<file path="config.mk">
export PLATFORM = ihp-sg13g2
export DESIGN_NAME = bit_balance_seq
export DESIGN_NICKNAME = d
export VERILOG_FILES = /design/src/rtl/bit_balance_pkg.sv /design/src/rtl/popcount_slice.sv /design/src/rtl/bit_balance_seq.sv
export SDC_FILE = /design/constraint.sdc
export NUM_CORES = 1
export LEC_CHECK = 0
export BUFFER_PORTS_ARGS = -buffer_cell sg13g2_buf_2
export CORE_ASPECT_RATIO = 0.5
export CORE_UTILIZATION = 45
export DETAILED_ROUTE_END_ITERATION = 10
export GPL_TIMING_DRIVEN = 0
export PLACE_DENSITY = 0.66
export SETUP_SLACK_MARGIN = 0.4
export SYNTH_ARGS = -nofsm -noshare
export SYNTH_HDL_FRONTEND = slang
export SYNTH_SLANG_ARGS = --single-unit
</file>
<file path="constraint.sdc">
create_clock -name clk -period 3 [get_ports clk]
set_input_delay 0.3 -clock clk [delete_from_list [all_inputs] [get_ports clk]]
set_output_delay 0.3 -clock clk [all_outputs]
set_load 0.1 [all_outputs]
</file>
<file path="src/rtl/bit_balance_pkg.sv">
`default_nettype none
// ============================================================================
// Module      : bit_balance_pkg
// Description : Shared types and helpers for the bit-balance engine: the
//               controller state set, the legal per-cycle slice widths and
//               the count-width helper.
// Revision    : 1.0 - initial release
// ============================================================================
package bit_balance_pkg;

  // Controller states. The two-bit encoding leaves one unused code, which
  // the controller treats as IDLE.
  typedef enum logic [1:0] {
    IDLE = 2'd0,
    SCAN = 2'd1,
    DONE = 2'd2
  } state_e;

  // Slice widths the counting datapath supports.
  localparam int unsigned NUM_LEGAL_BPC = 4;
  localparam int unsigned LEGAL_BPC [NUM_LEGAL_BPC] = '{1, 2, 4, 8};

  // Width needed to hold any count from 0 up to and including n.
  function automatic int cw_of(input int n);
    return $clog2(n + 1);
  endfunction

  // True when bpc is a supported slice width and divides the word evenly.
  function automatic bit bpc_is_legal(input int bpc, input int n);
    bit hit;
    hit = 1'b0;
    for (int i = 0; i < int'(NUM_LEGAL_BPC); i++) begin
      if (bpc == int'(LEGAL_BPC[i])) hit = 1'b1;
    end
    return hit && (n > 0) && ((n % bpc) == 0);
  endfunction

endpackage : bit_balance_pkg
`default_nettype wire

</file>
<file path="src/rtl/popcount_slice.sv">
`default_nettype none
// ============================================================================
// Module      : popcount_slice
// Description : Combinational population count of a W-bit slice. Used as the
//               single counting slice that the scan controller time-shares
//               across the whole input word.
// Revision    : 1.0 - initial release
// ============================================================================
module popcount_slice
  import bit_balance_pkg::*;
#(
  parameter  int W  = 1,
  localparam int PW = cw_of(W)
) (
  input  logic [W-1:0]  bits_i,
  output logic [PW-1:0] count_o
);

  // Sum the slice bits one at a time; W is small so a ripple sum is fine.
  always_comb begin
    count_o = '0;
    for (int i = 0; i < W; i++) begin
      count_o = count_o + PW'(bits_i[i]);
    end
  end

endmodule : popcount_slice
`default_nettype wire

</file>
<file path="src/rtl/bit_balance_seq.sv">
`default_nettype none
// ============================================================================
// Module      : bit_balance_seq
// Description : Sequenced bit-balance engine. Accepts an N-bit word over a
//               valid/ready handshake, scans it BPC bits per cycle through a
//               single popcount slice, then presents ones, zeros, |ones-zeros|
//               and majority flags on an output valid/ready handshake.
// Revision    : 1.0 - initial release
// ============================================================================
module bit_balance_seq
  import bit_balance_pkg::*;
#(
  parameter  int N   = 8,
  parameter  int BPC = 1,
  localparam int CW  = cw_of(N)
) (
  input  logic          clk,
  input  logic          rst,
  input  logic          flush,
  input  logic [N-1:0]  in_data,
  input  logic          in_valid,
  output logic          in_ready,
  output logic [CW-1:0] out_ones,
  output logic [CW-1:0] out_zeros,
  output logic [CW-1:0] out_diff,
  output logic          out_more_ones,
  output logic          out_balanced,
  output logic          out_valid,
  input  logic          out_ready
);

  // Number of scan cycles per word, width of the scan counter and width of
  // a single slice popcount.
  localparam int SCANS = N / BPC;
  localparam int SW    = cw_of(SCANS);
  localparam int PW    = cw_of(BPC);

  // --------------------------------------------------------------------------
  // State
  // --------------------------------------------------------------------------
  state_e        state_q, state_d;
  logic [N-1:0]  shift_q, shift_d;
  logic [CW-1:0] ones_q,  ones_d;
  logic [CW-1:0] zeros_q, zeros_d;
  logic [SW-1:0] cnt_q,   cnt_d;

  // Result registers; they only change on the edge that enters DONE.
  logic [CW-1:0] res_ones_q;
  logic [CW-1:0] res_zeros_q;
  logic [CW-1:0] res_diff_q;
  logic          res_more_q;
  logic          res_bal_q;
  logic          res_load;

  // --------------------------------------------------------------------------
  // Counting datapath
  // --------------------------------------------------------------------------
  logic [PW-1:0] slice_pop;
  logic [CW-1:0] ones_nx;
  logic [CW-1:0] zeros_nx;
  logic [CW-1:0] diff_nx;
  logic          more_nx;
  logic          bal_nx;

  // The one shared slice always looks at the low BPC bits of the shifter.
  popcount_slice #(
    .W (BPC)
  ) u_popcount_slice (
    .bits_i  (shift_q[BPC-1:0]),
    .count_o (slice_pop)
  );

  // Running totals including the current slice, plus the balance results
  // derived from them. These are what the final scan edge captures.
  always_comb begin
    ones_nx  = ones_q + CW'(slice_pop);
    zeros_nx = zeros_q + (CW'(BPC) - CW'(slice_pop));
    if (ones_nx >= zeros_nx) begin
      diff_nx = ones_nx - zeros_nx;
    end else begin
      diff_nx = zeros_nx - ones_nx;
    end
    more_nx = (ones_nx > zeros_nx);
    bal_nx  = (ones_nx == zeros_nx);
  end

  // --------------------------------------------------------------------------
  // Controller
  // --------------------------------------------------------------------------
  // Next-state logic: flush overrides both the accept in IDLE and the
  // output handshake in DONE.
  always_comb begin
    state_d  = state_q;
    shift_d  = shift_q;
    ones_d   = ones_q;
    zeros_d  = zeros_q;
    cnt_d    = cnt_q;
    res_load = 1'b0;

    if (flush) begin
      state_d = IDLE;
      cnt_d   = '0;
    end else begin
      case (state_q)
        IDLE: begin
          if (in_valid) begin
            shift_d = in_data;
            ones_d  = '0;
            zeros_d = '0;
            cnt_d   = SW'(SCANS);
            state_d = SCAN;
          end
        end

        SCAN: begin
          ones_d  = ones_nx;
          zeros_d = zeros_nx;
          shift_d = shift_q >> BPC;
          cnt_d   = cnt_q - SW'(1);
          // Last slice: capture results and present them next cycle.
          if (cnt_q == SW'(1)) begin
            state_d  = DONE;
            res_load = 1'b1;
          end
        end

        DONE: begin
          // No accept here even with out_ready high; IDLE must come first.
          if (out_ready) begin
            state_d = IDLE;
          end
        end

        default: begin
          state_d = IDLE;
          cnt_d   = '0;
        end
      endcase
    end
  end

  // Controller and scan datapath registers.
  always_ff @(posedge clk or posedge rst) begin
    if (rst) begin
      state_q <= IDLE;
      shift_q <= '0;
      ones_q  <= '0;
      zeros_q <= '0;
      cnt_q   <= '0;
    end else begin
      state_q <= state_d;
      shift_q <= shift_d;
      ones_q  <= ones_d;
      zeros_q <= zeros_d;
      cnt_q   <= cnt_d;
    end
  end

  // Result registers, loaded only on the DONE entry edge so they stay
  // stable under output backpressure.
  always_ff @(posedge clk or posedge rst) begin
    if (rst) begin
      res_ones_q  <= '0;
      res_zeros_q <= '0;
      res_diff_q  <= '0;
      res_more_q  <= 1'b0;
      res_bal_q   <= 1'b0;
    end else if (res_load) begin
      res_ones_q  <= ones_nx;
      res_zeros_q <= zeros_nx;
      res_diff_q  <= diff_nx;
      res_more_q  <= more_nx;
      res_bal_q   <= bal_nx;
    end
  end

  // --------------------------------------------------------------------------
  // Outputs
  // --------------------------------------------------------------------------
  assign in_ready      = (state_q == IDLE);
  assign out_valid     = (state_q == DONE);
  assign out_ones      = res_ones_q;
  assign out_zeros     = res_zeros_q;
  assign out_diff      = res_diff_q;
  assign out_more_ones = res_more_q;
  assign out_balanced  = res_bal_q;

endmodule : bit_balance_seq
`default_nettype wire

</file>
# Yosys cells after proc, flatten, opt, wreduce, memory -nomap -nowiden
# Index checks and enable logic that the tools add are counted.
[op_classes]
add_sub_neg = 6
order_cmp = 2
n_eq_ne = 9
muxes = 17
bitwise = 1
reduce_logical = 5
[op_table]
columns = ["op", "n"]
rows = [
  ["4-bit two-way mux", 4],
  ["4-bit one-hot mux with 2 select lines", 2],
  ["8-bit one-hot mux with 2 select lines", 1],
  ["4-bit one-hot mux with 3 select lines", 1],
  ["2-bit two-way mux", 4],
  ["8-bit two-way mux", 1],
  ["4-bit subtractor", 2],
  ["3-bit != test, second input constant", 2],
  ["2-bit one-hot mux with 3 select lines", 1],
  ["3-bit AND reduction", 2],
  ["4-bit by 1-bit adder with 4-bit output", 1],
  ["4-bit adder", 1],
  ["4-bit by 1-bit equality test with 1-bit output, second input constant", 1],
  ["4-bit equality test", 1],
  ["4-bit greater-or-equal comparator", 1],
  ["4-bit > comparator", 1],
  ["2-bit != test, second input constant", 2],
  ["4-bit by 1-bit subtractor with 4-bit output, second input constant", 1],
  ["1-bit two-way mux", 3],
  ["3-bit by 2-bit != test with 1-bit output, second input constant", 1],
  ["2-bit by 1-bit equality test with 1-bit output, second input constant", 1],
  ["2-bit equality test, second input constant", 1],
  ["2-bit logical NOT", 1],
  ["2-bit AND reduction", 1],
  ["other kinds (3)", 3],
]
[word_totals]
reg_bits = 36
inputBits = 13
output_inout_bits = 16
elab_cells = 50

# Longest topological paths before layout
# Gate-level depths: netlist of run 1.
[depth]
depth_word = 4
depth_mapped = 8
ltp_nobuf = 7

# By module
# From an unflattened synthesis of run 1, not the netlist that was laid out.
[unflattened]
cells_unflattened = 236
hier_area_um2 = 3626.7
[by_module_without_submodules]
columns = ["module", "n_inst", "cells_per_inst", "area_per_inst_um2", "seq_area_each_um2"]
rows = [
  ["bit_balance_seq", 1, 235, 3619.4, 1763.6],
  ["popcount_slice", 1, 1, 7.3, 0.0],
]

# Least setup slack after synthesis of run 1
# No wires, ideal clock.
[synth_timing]
kind = "reg2reg"
startpoint = "register state_q[1]"
endpoint = "register state_q[1]"
setup_time_ps = 125
arrival_time_ps = 1158
required_time_ps = 2875
path_slack_ps = 1717
stages_incl_launch_ff = 5
n_path_buf = 0
period_less_slack_ps = 1283
path_cell_list = "dfrbpq_1 inv_1 nor2_1 nand2b_1 a21oi_1"
[synth_between]
elab_chain_cells = 3
elab_cells_between_ends = 9
classes_between = "5 x eq/ne; 2 x mux; 2 x reduce/logical"
[synth_lines]
columns = ["element", "line_no", "text"]
rows = [
  ["start, declared", "bit_balance_seq.sv:41", "state_e state_q, state_d;"],
  ["start signal, assigned", "bit_balance_seq.sv:151", "state_q <= state_d;"],
  ["2-bit equality test *", "n/a", ""],
  ["net out_valid", "bit_balance_seq.sv:28", "output logic out_valid,"],
  ["3-bit by 2-bit != test with 1-bit output (no line) / 2-bit one-hot mux with 3 select lines (equally long branches)", "n/a", ""],
  ["3-bit AND reduction (no line) / 2-bit two-way mux (equally long branches)", "n/a", ""],
]
# Mark *: on every way through the listed nets, which the timed path passes. The rest lies on a longest branch.
# A chain may end at the register's enable or synchronous reset.

# Final worst setup path of run 1
[layout_timing]
startpoint = "register state_q[0]"
endpoint = "register res_more_q (netlist: out_more_ones)"
[layout_between]
elab_chain_cells = 3
[layout_lines]
columns = ["element", "line_no", "text"]
rows = [
  ["2-bit by 1-bit equality test with 1-bit output", "bit_balance_seq.sv:104", "case (state_q)"],
  ["1-bit two-way mux", "bit_balance_seq.sv:104", ""],
  ["1-bit two-way mux", "bit_balance_seq.sv:100", "if (flush) begin"],
  ["end signal, assigned", "bit_balance_seq.sv:172", "res_more_q <= more_nx;"],
  ["end, declared", "bit_balance_seq.sv:51", "logic res_more_q;"],
]
# Every way passes these cells.

==> impl_metrics.ini, run 1 <==
[layout]
syn_to_final_growth_pct = 14.1
fin_area_um2 = 4290
final-seq-area_um2 = 1760
n_antenna_cell = 0
final_layout_size_suffix_gt1_share_pct = 18.2
multi_input_area_um2 = 1740
fill_cells = 437
finalNetCount = 296

[timing]
hold_viol = 0
finalSetupViolCount = 0
relSlewSlack_pct = 79.7
period_needed_ns = 1.71
layout_worst_path_cycle_share_pct = 56.9
finalClockSkew_ns = 0.00607
tightest_slew_ns = 0.510
drv_slew = 0
fin_tns_setup_ns = 0
fmax_mhz = 585
rsz0062_at_grt = no
drv_fanout = 0

[setup_path]
worst_path_max_delay_cell = nor2b_1
r2r-start = state_q[0]$_DFFE_PP0P_
critPathLaunch = state_q[0]$_DFFE_PP0P_
cp_cell_sequence = buf_2 -> buf_1 -> nor2b_1 -> buf_2 -> buf_1 -> nand2b_2 -> nor2b_1 -> nand4_1 -> nand3_1 -> o21ai_1
critPathMaxFanout = 8
slowest_delay_ns = 0.23
critical_path_class = reg2reg
critPathLaunchType = flip-flop
cp-end-kind = flip-flop
worstPathRequired_ns = 3.11
arrival_ns = 1.81

[global_routing]
overflow = 0
grt_pass1_wl_um = 11200
grt_pass1_vias = 1796
antenna_found_initial = 0
grtUsageTotal_pct = 6.32
grt_max_degree = 9

[power]
leakage_uw = 0.242
powerDensity_nw_per_um2 = 354
peakVddDrop_mv = 2.03

[clock_tree]
cts_sinks = 36
postCtsSetupBuffers = 0
h-tree-depth = 3
clkTransAtPathRegs_ns = 0.04
cts_inserted_buffers = 9
holdBufCountCts = 0
clockBufferDepth = 2
cts_tree = built
cts_resized = 0
root_buffer = buf_4
insertion_delay_ns = 0.23

[yosys]
syn_avg_cell_area_um2 = 16.5
ys_seq_elements = 36
yosysWarningCount = 1
syn-instance-count = 227
synth_fp_nets = 240
syn_area_um2 = 3760
synth.top_cell.area_share_pct = 47.0
yosysSeqAreaShare_pct = 47.0
synth_area_leaders = dfrbpq_1 47%, mux2_1 7.7%, o21ai_1 7.7%
yosysUniqueCellTypes = 29
synth_top_area_cell = dfrbpq_1

[floorplan]
die_w_um = 164
start_util_pct = 48.3
fp.coreArea_um2 = 7780
die_h_um = 99.6
nWellTaps = 0
die_area_um2 = 16400
rows = 16
io_pins = 29

[drt]
dr_total_vias = 1771
drtPass1Iterations = 4
ant_nets = 0
drt_iter0_markers = 176
wirelength_um = 6970
viasPerCell = 6.21
wl_per_cell_um = 24.4
drc = 0

[outcome]
status = finished, final reports clean

[hold_path]
hp-start = in_data[7]
hold_path_class = in2reg

[placement]
gp_congestion = 0.482
dpl_cell_area_um2 = 4130
portBuffers = 28
dpl.hpwl_um = 5310

[run]
maxCapViolations = 0
cell families (layout without fill, tap and decap cells):
| group | Yosys count | in the layout | synth area share, % |
|---|---|---|---|
| AND/OR/NAND/NOR | 83 | 83 | 19.0 |
| XOR/XNOR | 11 | 11 | 4.25 |
| AO/OA/AOI/OAI | 59 | 59 | 15.4 |
| flip-flops | 36 | 36 | 47.0 |
| buffers and inverters | 22 | 80 | 6.62 |
| multiplexers | 16 | 16 | 7.73 |
path summary, 6_finish.rpt:
check	end	slack, ns	depth (start not counted)
setup / recovery	out_more_ones$_DFFE_PP0P_	1.29	10
hold / removal	shift_q[7]$_DFFE_PP0P_	0.25	3
setup reg to reg	out_more_ones$_DFFE_PP0P_	1.29	10
hold reg to reg	out_zeros[1]$_DFFE_PP0P_	0.28	2
max in group asynchronous	out_zeros[1]$_DFFE_PP0P_	2.12	4
min in group asynchronous	shift_q[7]$_DFFE_PP0P_	0.51	3
critical path: cells and delay by family (launching register included):
family | cells | cell delay (ns)
compound gates | 1 | 0.06
buf+inv | 4 | 0.53
flops | 1 | 0.17
simple gates | 5 | 0.82
metal layers:
layer	up-vias	wire, um	GRT usage [%]
Metal1	922	-	-
Metal2	803	3480	15.7
Metal3	43	3240	10.3
Metal4	3	219	0
Metal5	-	33	0
flip-flops by register name (all words and copies together), names as in the netlist:
| register | count |
|---|---|
| out_ones | 4 |
| out_diff | 4 |
| zeros_q | 4 |
| out_more_ones | 1 |
| shift_q | 8 |
| cnt_q | 4 |
| out_balanced | 1 |
| state_q | 2 |
| ones_q | 4 |
| out_zeros | 4 |
cell type report:
type,count,area share [%]
Multi-Input combinational cell,169,40.7
Clock inverter,4,0.508
Clock buffer,9,3.05
Timing Repair Buffer,45,8.81
Sequential cell,36,41.2
Inverter,10,1.27
Buffer,12,4.53
stage by stage:
step,setup slack (ns),total power (uW),hold slack [ns],cells,utilization (%)
finish,1.29,1520,0.250,285,55.1
CTS,1.30,1530,0.241,285,55.1
global placement,1.54,1280,0.272,255,51.5
floorplan,1.72,1200,0.262,227,-
detailed placement,1.31,1300,0.277,272,53.1
global route,1.08,1590,0.237,285,55.1
cell usage in the layout, fill, tap and decap left out, types with 8 or more instances in the layout:
cell type / Yosys / layout
dfrbpq_1: 36 / 36
inv_1: 10 / 14
a22oi_1: 8 / 8
buf_2: 2 / 30
mux2_1: 16 / 16
buf_4: 3 / 12
a21oi_1: 12 / 12
buf_1: 2 / 19
o21ai_1: 32 / 32
nor2_1: 17 / 17
nand2_1: 25 / 25
power by group:
part	internal, uW	switching [uW]	total (uW)
clock	114	113	227
sequential	773	33.5	806
combinational	160	325	485
total	1050	472	1520
synth_stat cells, drive strengths merged:
master and instances:
and2 4, nand4 3, nor3 7, inv 10
xor2 4, or2 1, a21o 5, a22oi 8
o21ai 32, a21oi 12, a221oi 2, nor2b 9
nor4 2, nand3 4, nand3b 2, mux2 16
buf 12, nor2 17, xnor2 7, nand2 26
dfrbpq 36, nand2b 8
Note: power is estimated with default switching activity, not from simulation.
==> run 2, diff against run 1 <==
Settings changed: ABC_AREA set to 1.
Clock period 3 ns to 1.7 ns, I/O delays scaled along.
==> impl_metrics.ini, run 2 <==
[global_routing]
grtUsageTotal_pct = 6.08
grt_pass1_vias = 1855
grt_pass1_wl_um = 10800
overflow = 0
grt_max_degree = 9
antenna_found_initial = 0

[run]
maxCapViolations = 0

[setup_path]
timing.rr.end = out_diff[2]$_DFFE_PP0P_
critPathLaunchType = flip-flop
arrival_ns = 1.50
rrSetupSlack_ns = 0.32
r2r-start = zeros_q[0]$_DFFE_PP0P_
critical_path_class = reg2reg
r2r_cells = 15
worstPathRequired_ns = 1.81
cp-end-kind = flip-flop
critPathMaxFanout = 4

[layout]
finish.utilization_pct = 56.7
largest_register = shift_q
final_common_cell = nand2_1
syn_to_final_growth_pct = 22.1
finalNetCount = 330
final_layout_size_suffix_gt1_share_pct = 26.0
fill_cells = 440
n_antenna_cell = 0
largest_reg_flops = 8
most-common-layout-cells = 52 x nand2_1, 39 x inv_1, 39 x o21ai_1

[clock_tree]
cts_tree = built
h-tree-depth = 3
clkTransAtPathRegs_ns = 0.04
cts_inserted_buffers = 9
root_buffer = buf_4
cts_sinks = 36
clockBufferDepth = 2
insertion_delay_ns = 0.22
holdBufCountCts = 0

[yosys]
yosysMostFrequentCell = nand2_1
synth_area_leaders = dfrbpq_1 51%, nand2_1 13%, o21ai_1 10%
ys_seq_elements = 36
synth.top_cell.area_share_pct = 50.7
yosysSeqAreaShare_pct = 50.7
yosysWarningCount = 1
syn_avg_cell_area_um2 = 14.4
syn_area_um2 = 3480
yosys-top-cells-count = 60 x nand2_1, 39 x o21ai_1, 36 x dfrbpq_1
synth_fp_nets = 255
synth_top_area_cell = dfrbpq_1
syn-instance-count = 242
synth-main-ff-cell = dfrbpq_1
yosysUniqueCellTypes = 23

[floorplan]
die_h_um = 97.2
fp.coreArea_um2 = 7490
io_pins = 29
die_area_um2 = 15500
nWellTaps = 0
die_w_um = 159
rows = 16
start_util_pct = 46.4

[drt]
drtPass1Iterations = 4
viasPerCell = 5.54
wl_per_cell_um = 20.8
dr_total_vias = 1768
ant_nets = 0
wirelength_metal2_um = 3440
wirelength_um = 6640
drc = 0
drt_iter0_markers = 151
wl_metal4_um = 225
top_layer = Metal4
wl_metal3_um = 2970

[power]
powerDensity_nw_per_um2 = 877
peakVddDrop_mv = 14.8
p_total_uw = 3720
leakage_uw = 0.222

[timing]
finalClockSkew_ns = 0.00291
fmax_mhz = 723
drv_fanout = 0
period_needed_ns = 1.38
hold_viol = 0
rsz0062_at_grt = yes
drv_slew = 0
layout_worst_path_cycle_share_pct = 81.4
fin_tns_setup_ns = 0
finalSetupViolCount = 0
relSlewSlack_pct = 89.9
tightest_slew_ns = 0.252

[outcome]
status = finished, final reports clean

[hold_path]
hp-start = out_ready
hold_path_class = in2reg
whs_endpoint = state_q[1]$_DFFE_PP0P_
holdPathStages = 2

[placement]
portBuffers = 28
dpl.hpwl_um = 4630
gp_congestion = 0.505
[run 2: changes by cell type in the layout (fill, tap and decap cells not counted), sizes merged, moves of 5 or more]
cell and delta:
inv +26, a22oi -7, nand2b -6, nand3 +9
nor3 -6, a21oi -5, nand2 +44, o21ai +7
nor2b -8, buf +12, mux2 -13
[run 2: layout make-up]
| class | instances | area, um^2 | share of cell area (%) |
|---|---|---|---|
| Inverter | 36 | 201 | 4.74 |
| Multi-Input combinational cell | 165 | 1520 | 35.9 |
| Buffer | 5 | 43.5 | 1.03 |
| Sequential cell | 36 | 1770 | 41.7 |
| Clock buffer | 9 | 131 | 3.08 |
| Clock inverter | 4 | 21.8 | 0.513 |
| Timing Repair Buffer | 64 | 555 | 13.1 |
[run 2: layer usage]
layer | up-vias | track usage (%)
Metal4 | 0 | 0.0613
Metal3 | 37 | 9.94
Metal1 | 950 | -
Metal2 | 781 | 15.1
Metal5 | - | 0
[run 2: critical path, cell delays in order, from the launching register on]
cell,delay (ns)
dfrbpq_2,0.21
inv_4,0.03
nor2_2,0.08
nand3_1,0.12
buf_2,0.12
nand2_2,0.03
nand2_2,0.08
nor2_2,0.07
o21ai_1,0.06
buf_2,0.10
or2_1,0.13
buf_1,0.08
nand2_2,0.04
nand2b_2,0.04
nand3_1,0.04
nand2_1,0.04
[run 2: how the worst max path moves through the flow]
stage	depth (start not counted)	to	slack, ns	startpoint
after floorplan	11	out_diff[3]$_DFFE_PP0P_	0.48	shift_q[0]$_DFFE_PP0P_
after global placement	10	out_diff[3]$_DFFE_PP0P_	0.32	shift_q[0]$_DFFE_PP0P_
after detailed placement	11	out_diff[1]$_DFFE_PP0P_	0.28	shift_q[0]$_DFFE_PP0P_
after CTS	12	out_diff[3]$_DFFE_PP0P_	0.40	zeros_q[0]$_DFFE_PP0P_
after global routing	15	out_diff[2]$_DFFE_PP0P_	0.21	zeros_q[0]$_DFFE_PP0P_
final	15	out_diff[2]$_DFFE_PP0P_	0.32	zeros_q[0]$_DFFE_PP0P_
[run 2: logic make-up after synthesis]
family,after synthesis,synth area share [%]
flip-flops,36,50.7
multiplexers,3,1.56
buffers and inverters,41,7.04
AO/OA/AOI/OAI,49,13.0
XOR/XNOR,5,2.09
AND/OR/NAND/NOR,108,25.6
[run 2: what timing repair did]
action | 4_1_cts | 5_1_grt
setup buffers | 18 | 7
setup endpoints to repair | 13 | 19
endpoints found under the hold margin | 0 | 0
gates resized for setup | 8 | 16
pin swaps | 7 | 16
[run 2: where the power goes]
group	internal, uW	switching, uW	total (uW)
registers	1560	111	1670
clock network	201	198	399
logic	529	1130	1650
total	2290	1440	3720
[run 2: stage by stage]
| step | setup slack [ns] | cell area [um^2] | std cells | hold WS [ns] |
|---|---|---|---|---|
| 2_1_floorplan | 0.483 | 3480 | 242 | 0.251 |
| 3_3_place_gp | 0.317 | 3740 | 270 | 0.278 |
| 3_5_place_dp | 0.284 | 3820 | 281 | 0.283 |
| 4_1_cts | 0.398 | 4140 | 312 | 0.0973 |
| 5_1_grt | 0.214 | 4250 | 319 | 0.0923 |
| 6_report | 0.316 | 4250 | 319 | 0.100 |
==> run 3, diff against run 2 <==
Settings changed: PLACE_DENSITY 0.66 to 0.69.
Clock period 1.7 ns to 1.25 ns, I/O delays scaled along.
==> impl_metrics.ini, run 3 (same netlist as run 2, synthesis figures left out) <==
[outcome]
status = finished with violations
violations = setup timing

[clock_tree]
cts_sinks = 36
root_buffer = buf_4
cts_tree = built
clockBufferDepth = 2
clkTransAtPathRegs_ns = 0.05
insertion_delay_ns = 0.23
holdBufCountCts = 0
cts_inserted_buffers = 9
h-tree-depth = 3

[placement]
portBuffers = 28
pre_cts_ws_ns = -0.178
dpl.hpwl_um = 4870
dp.cells = 280
gp_congestion = 0.506

[timing]
layout_worst_path_cycle_share_pct = 121
rsz0062_at_grt = yes
drv_fanout = 0
period_needed_ns = 1.51
fin_tns_setup_ns = -1.33
relSlewSlack_pct = 89.2
hold_viol = 0
finalClockSkew_ns = 0.0129
tightest_slew_ns = 0.270
finalSetupViolCount = 7
fmax_mhz = 663
setup_ws_ns = -0.259
drv_slew = 0

[setup_path]
endpoint = out_diff[1]$_DFFE_PP0P_
crit_cells = 15
cp-end-kind = flip-flop
arrival_ns = 1.62
slowest_delay_ns = 0.23
r2r-start = shift_q[0]$_DFFE_PP0P_
critPathMaxFanout = 6
worst_path_max_delay_cell = dfrbpq_2
timing.rr.end = out_diff[1]$_DFFE_PP0P_
critPathLaunch = shift_q[0]$_DFFE_PP0P_
path_delay_family = simple AND/OR/NAND/NOR gates
rrSetupSlack_ns = -0.26
cp_cell_sequence = nand2_2 -> nor2b_2 -> nand2_2 -> buf_1 -> nand2_1 -> nand2_2 -> nand2_2 -> nand2_2 -> nand3_1 -> buf_1 -> nand3_1 -> nand2_2 -> nand2_2 -> nand3_1 -> nand2_1
critPathLaunchType = flip-flop
crit_path_frequent_cell = nand2_2
worstPathRequired_ns = 1.36
timing.critical_path.buf_inv = 2
critical_path_class = reg2reg
r2r_cells = 15

[floorplan]
die_w_um = 159
fp.coreArea_um2 = 7490
nWellTaps = 0
die_area_um2 = 15500
start_util_pct = 46.4
rows = 16
die_h_um = 97.2
io_pins = 29

[layout]
n_antenna_cell = 0
finalNetCount = 379
final-seq-area_um2 = 1770
fin_cells = 371
final_layout_size_suffix_gt1_share_pct = 38.3
syn_to_final_growth_pct = 50.4
most-common-layout-cells = 53 x buf_1, 45 x buf_2, 44 x nand2_1
largest_register = shift_q
fill_cells = 331
largest_reg_flops = 8
multi_input_area_um2 = 1610
final_common_cell = buf_1

[global_routing]
grt_use_metal4_pct = 0
grtUsageTotal_pct = 7.23
metal2_usage_pct = 20.4
grt_pass1_wl_um = 12700
use_metal3_pct = 10.1
grt.busiest_layer = Metal2
grt_max_degree = 9
grt_pass1_vias = 1969
overflow = 0
antenna_found_initial = 0

[power]
powerDensity_nw_per_um2 = 1200
p_total_uw = 6290
peakVddDrop_mv = 12.5
leakage_uw = 0.191

[drt]
dr_total_vias = 2163
drtPass1Iterations = 4
wirelength_um = 8910
wl_per_cell_um = 24.0
drc = 0
drt_iter0_markers = 138
viasPerCell = 5.83
ant_nets = 0

[hold_path]
hold_path_class = in2reg
holdPathStages = 2

[run]
maxCapViolations = 0
==> run 3: cell types whose count changed in the layout (fill, tap and decap cells not counted), sizes merged <==
| cell | change |
|---|---|
| buf | +52 |
==> run 3: power by group <==
part	total [uW]	internal, uW	switching, uW
Clock	593	300	293
Sequential	2280	2120	163
Combinational	3410	1480	1930
Total	6290	3900	2380
==> run 3: metrics by stage <==
stage	util [%]	cell area, um^2	hold WS, ns
after floorplan	-	3550	0.206
after global placement	50.8	3800	0.275
after detailed placement	51.7	3870	0.281
after CTS	64.6	4840	0.0373
after global routing	69.9	5230	0.0316
final	69.9	5230	0.0555
==> run 3: how the worst min path moves through the flow <==
stage / to / slack (ns) / startpoint
2_1_floorplan: state_q[1]$_DFFE_PP0P_ / 0.21 / out_ready
3_3_place_gp: state_q[1]$_DFFE_PP0P_ / 0.27 / out_ready
3_5_place_dp: out_ones[3]$_DFFE_PP0P_ / 0.28 / out_ones[3]$_DFFE_PP0P_
4_1_cts: state_q[1]$_DFFE_PP0P_ / 0.04 / out_ready
5_1_grt: state_q[1]$_DFFE_PP0P_ / 0.03 / out_ready
6_report: state_q[1]$_DFFE_PP0P_ / 0.06 / out_ready
==> run 3: worst reg2reg max path, stage by stage, from the launching register on <==
cell and delay, ns:
dfrbpq_2 0.23, nand2_2 0.08, nor2b_2 0.10, nand2_2 0.11
buf_1 0.09, nand2_1 0.06, nand2_2 0.07, nand2_2 0.04
nand2_2 0.07, nand3_1 0.10, buf_1 0.10, nand3_1 0.14
nand2_2 0.07, nand2_2 0.05, nand3_1 0.04, nand2_1 0.04
==> run 3: cell type report <==
| cell class | count | share of cell area [%] |
|---|---|---|
| Buffer | 5 | 2.39 |
| Multi-Input combinational cell | 165 | 30.7 |
| Inverter | 36 | 4.44 |
| Sequential cell | 36 | 33.9 |
| Timing Repair Buffer | 113 | 25.2 |
| Clock inverter | 4 | 0.416 |
| Clock buffer | 12 | 2.91 |
==> run 3: what timing repair did <==
action	in CTS	in global routing
cloned	0	0
setup buffers	55	20
pin swaps	23	27
endpoints found under the setup margin	38	37
gates resized for setup	61	41
==> run 3: layer usage <==
layer / up-vias / share of wire, % / wire length (um)
Metal5: - / 0 / 0
Metal4: 0 / 11 / 937
Metal3: 143 / 40 / 3560
Metal2: 962 / 50 / 4420
Metal1: 1058 / - / -
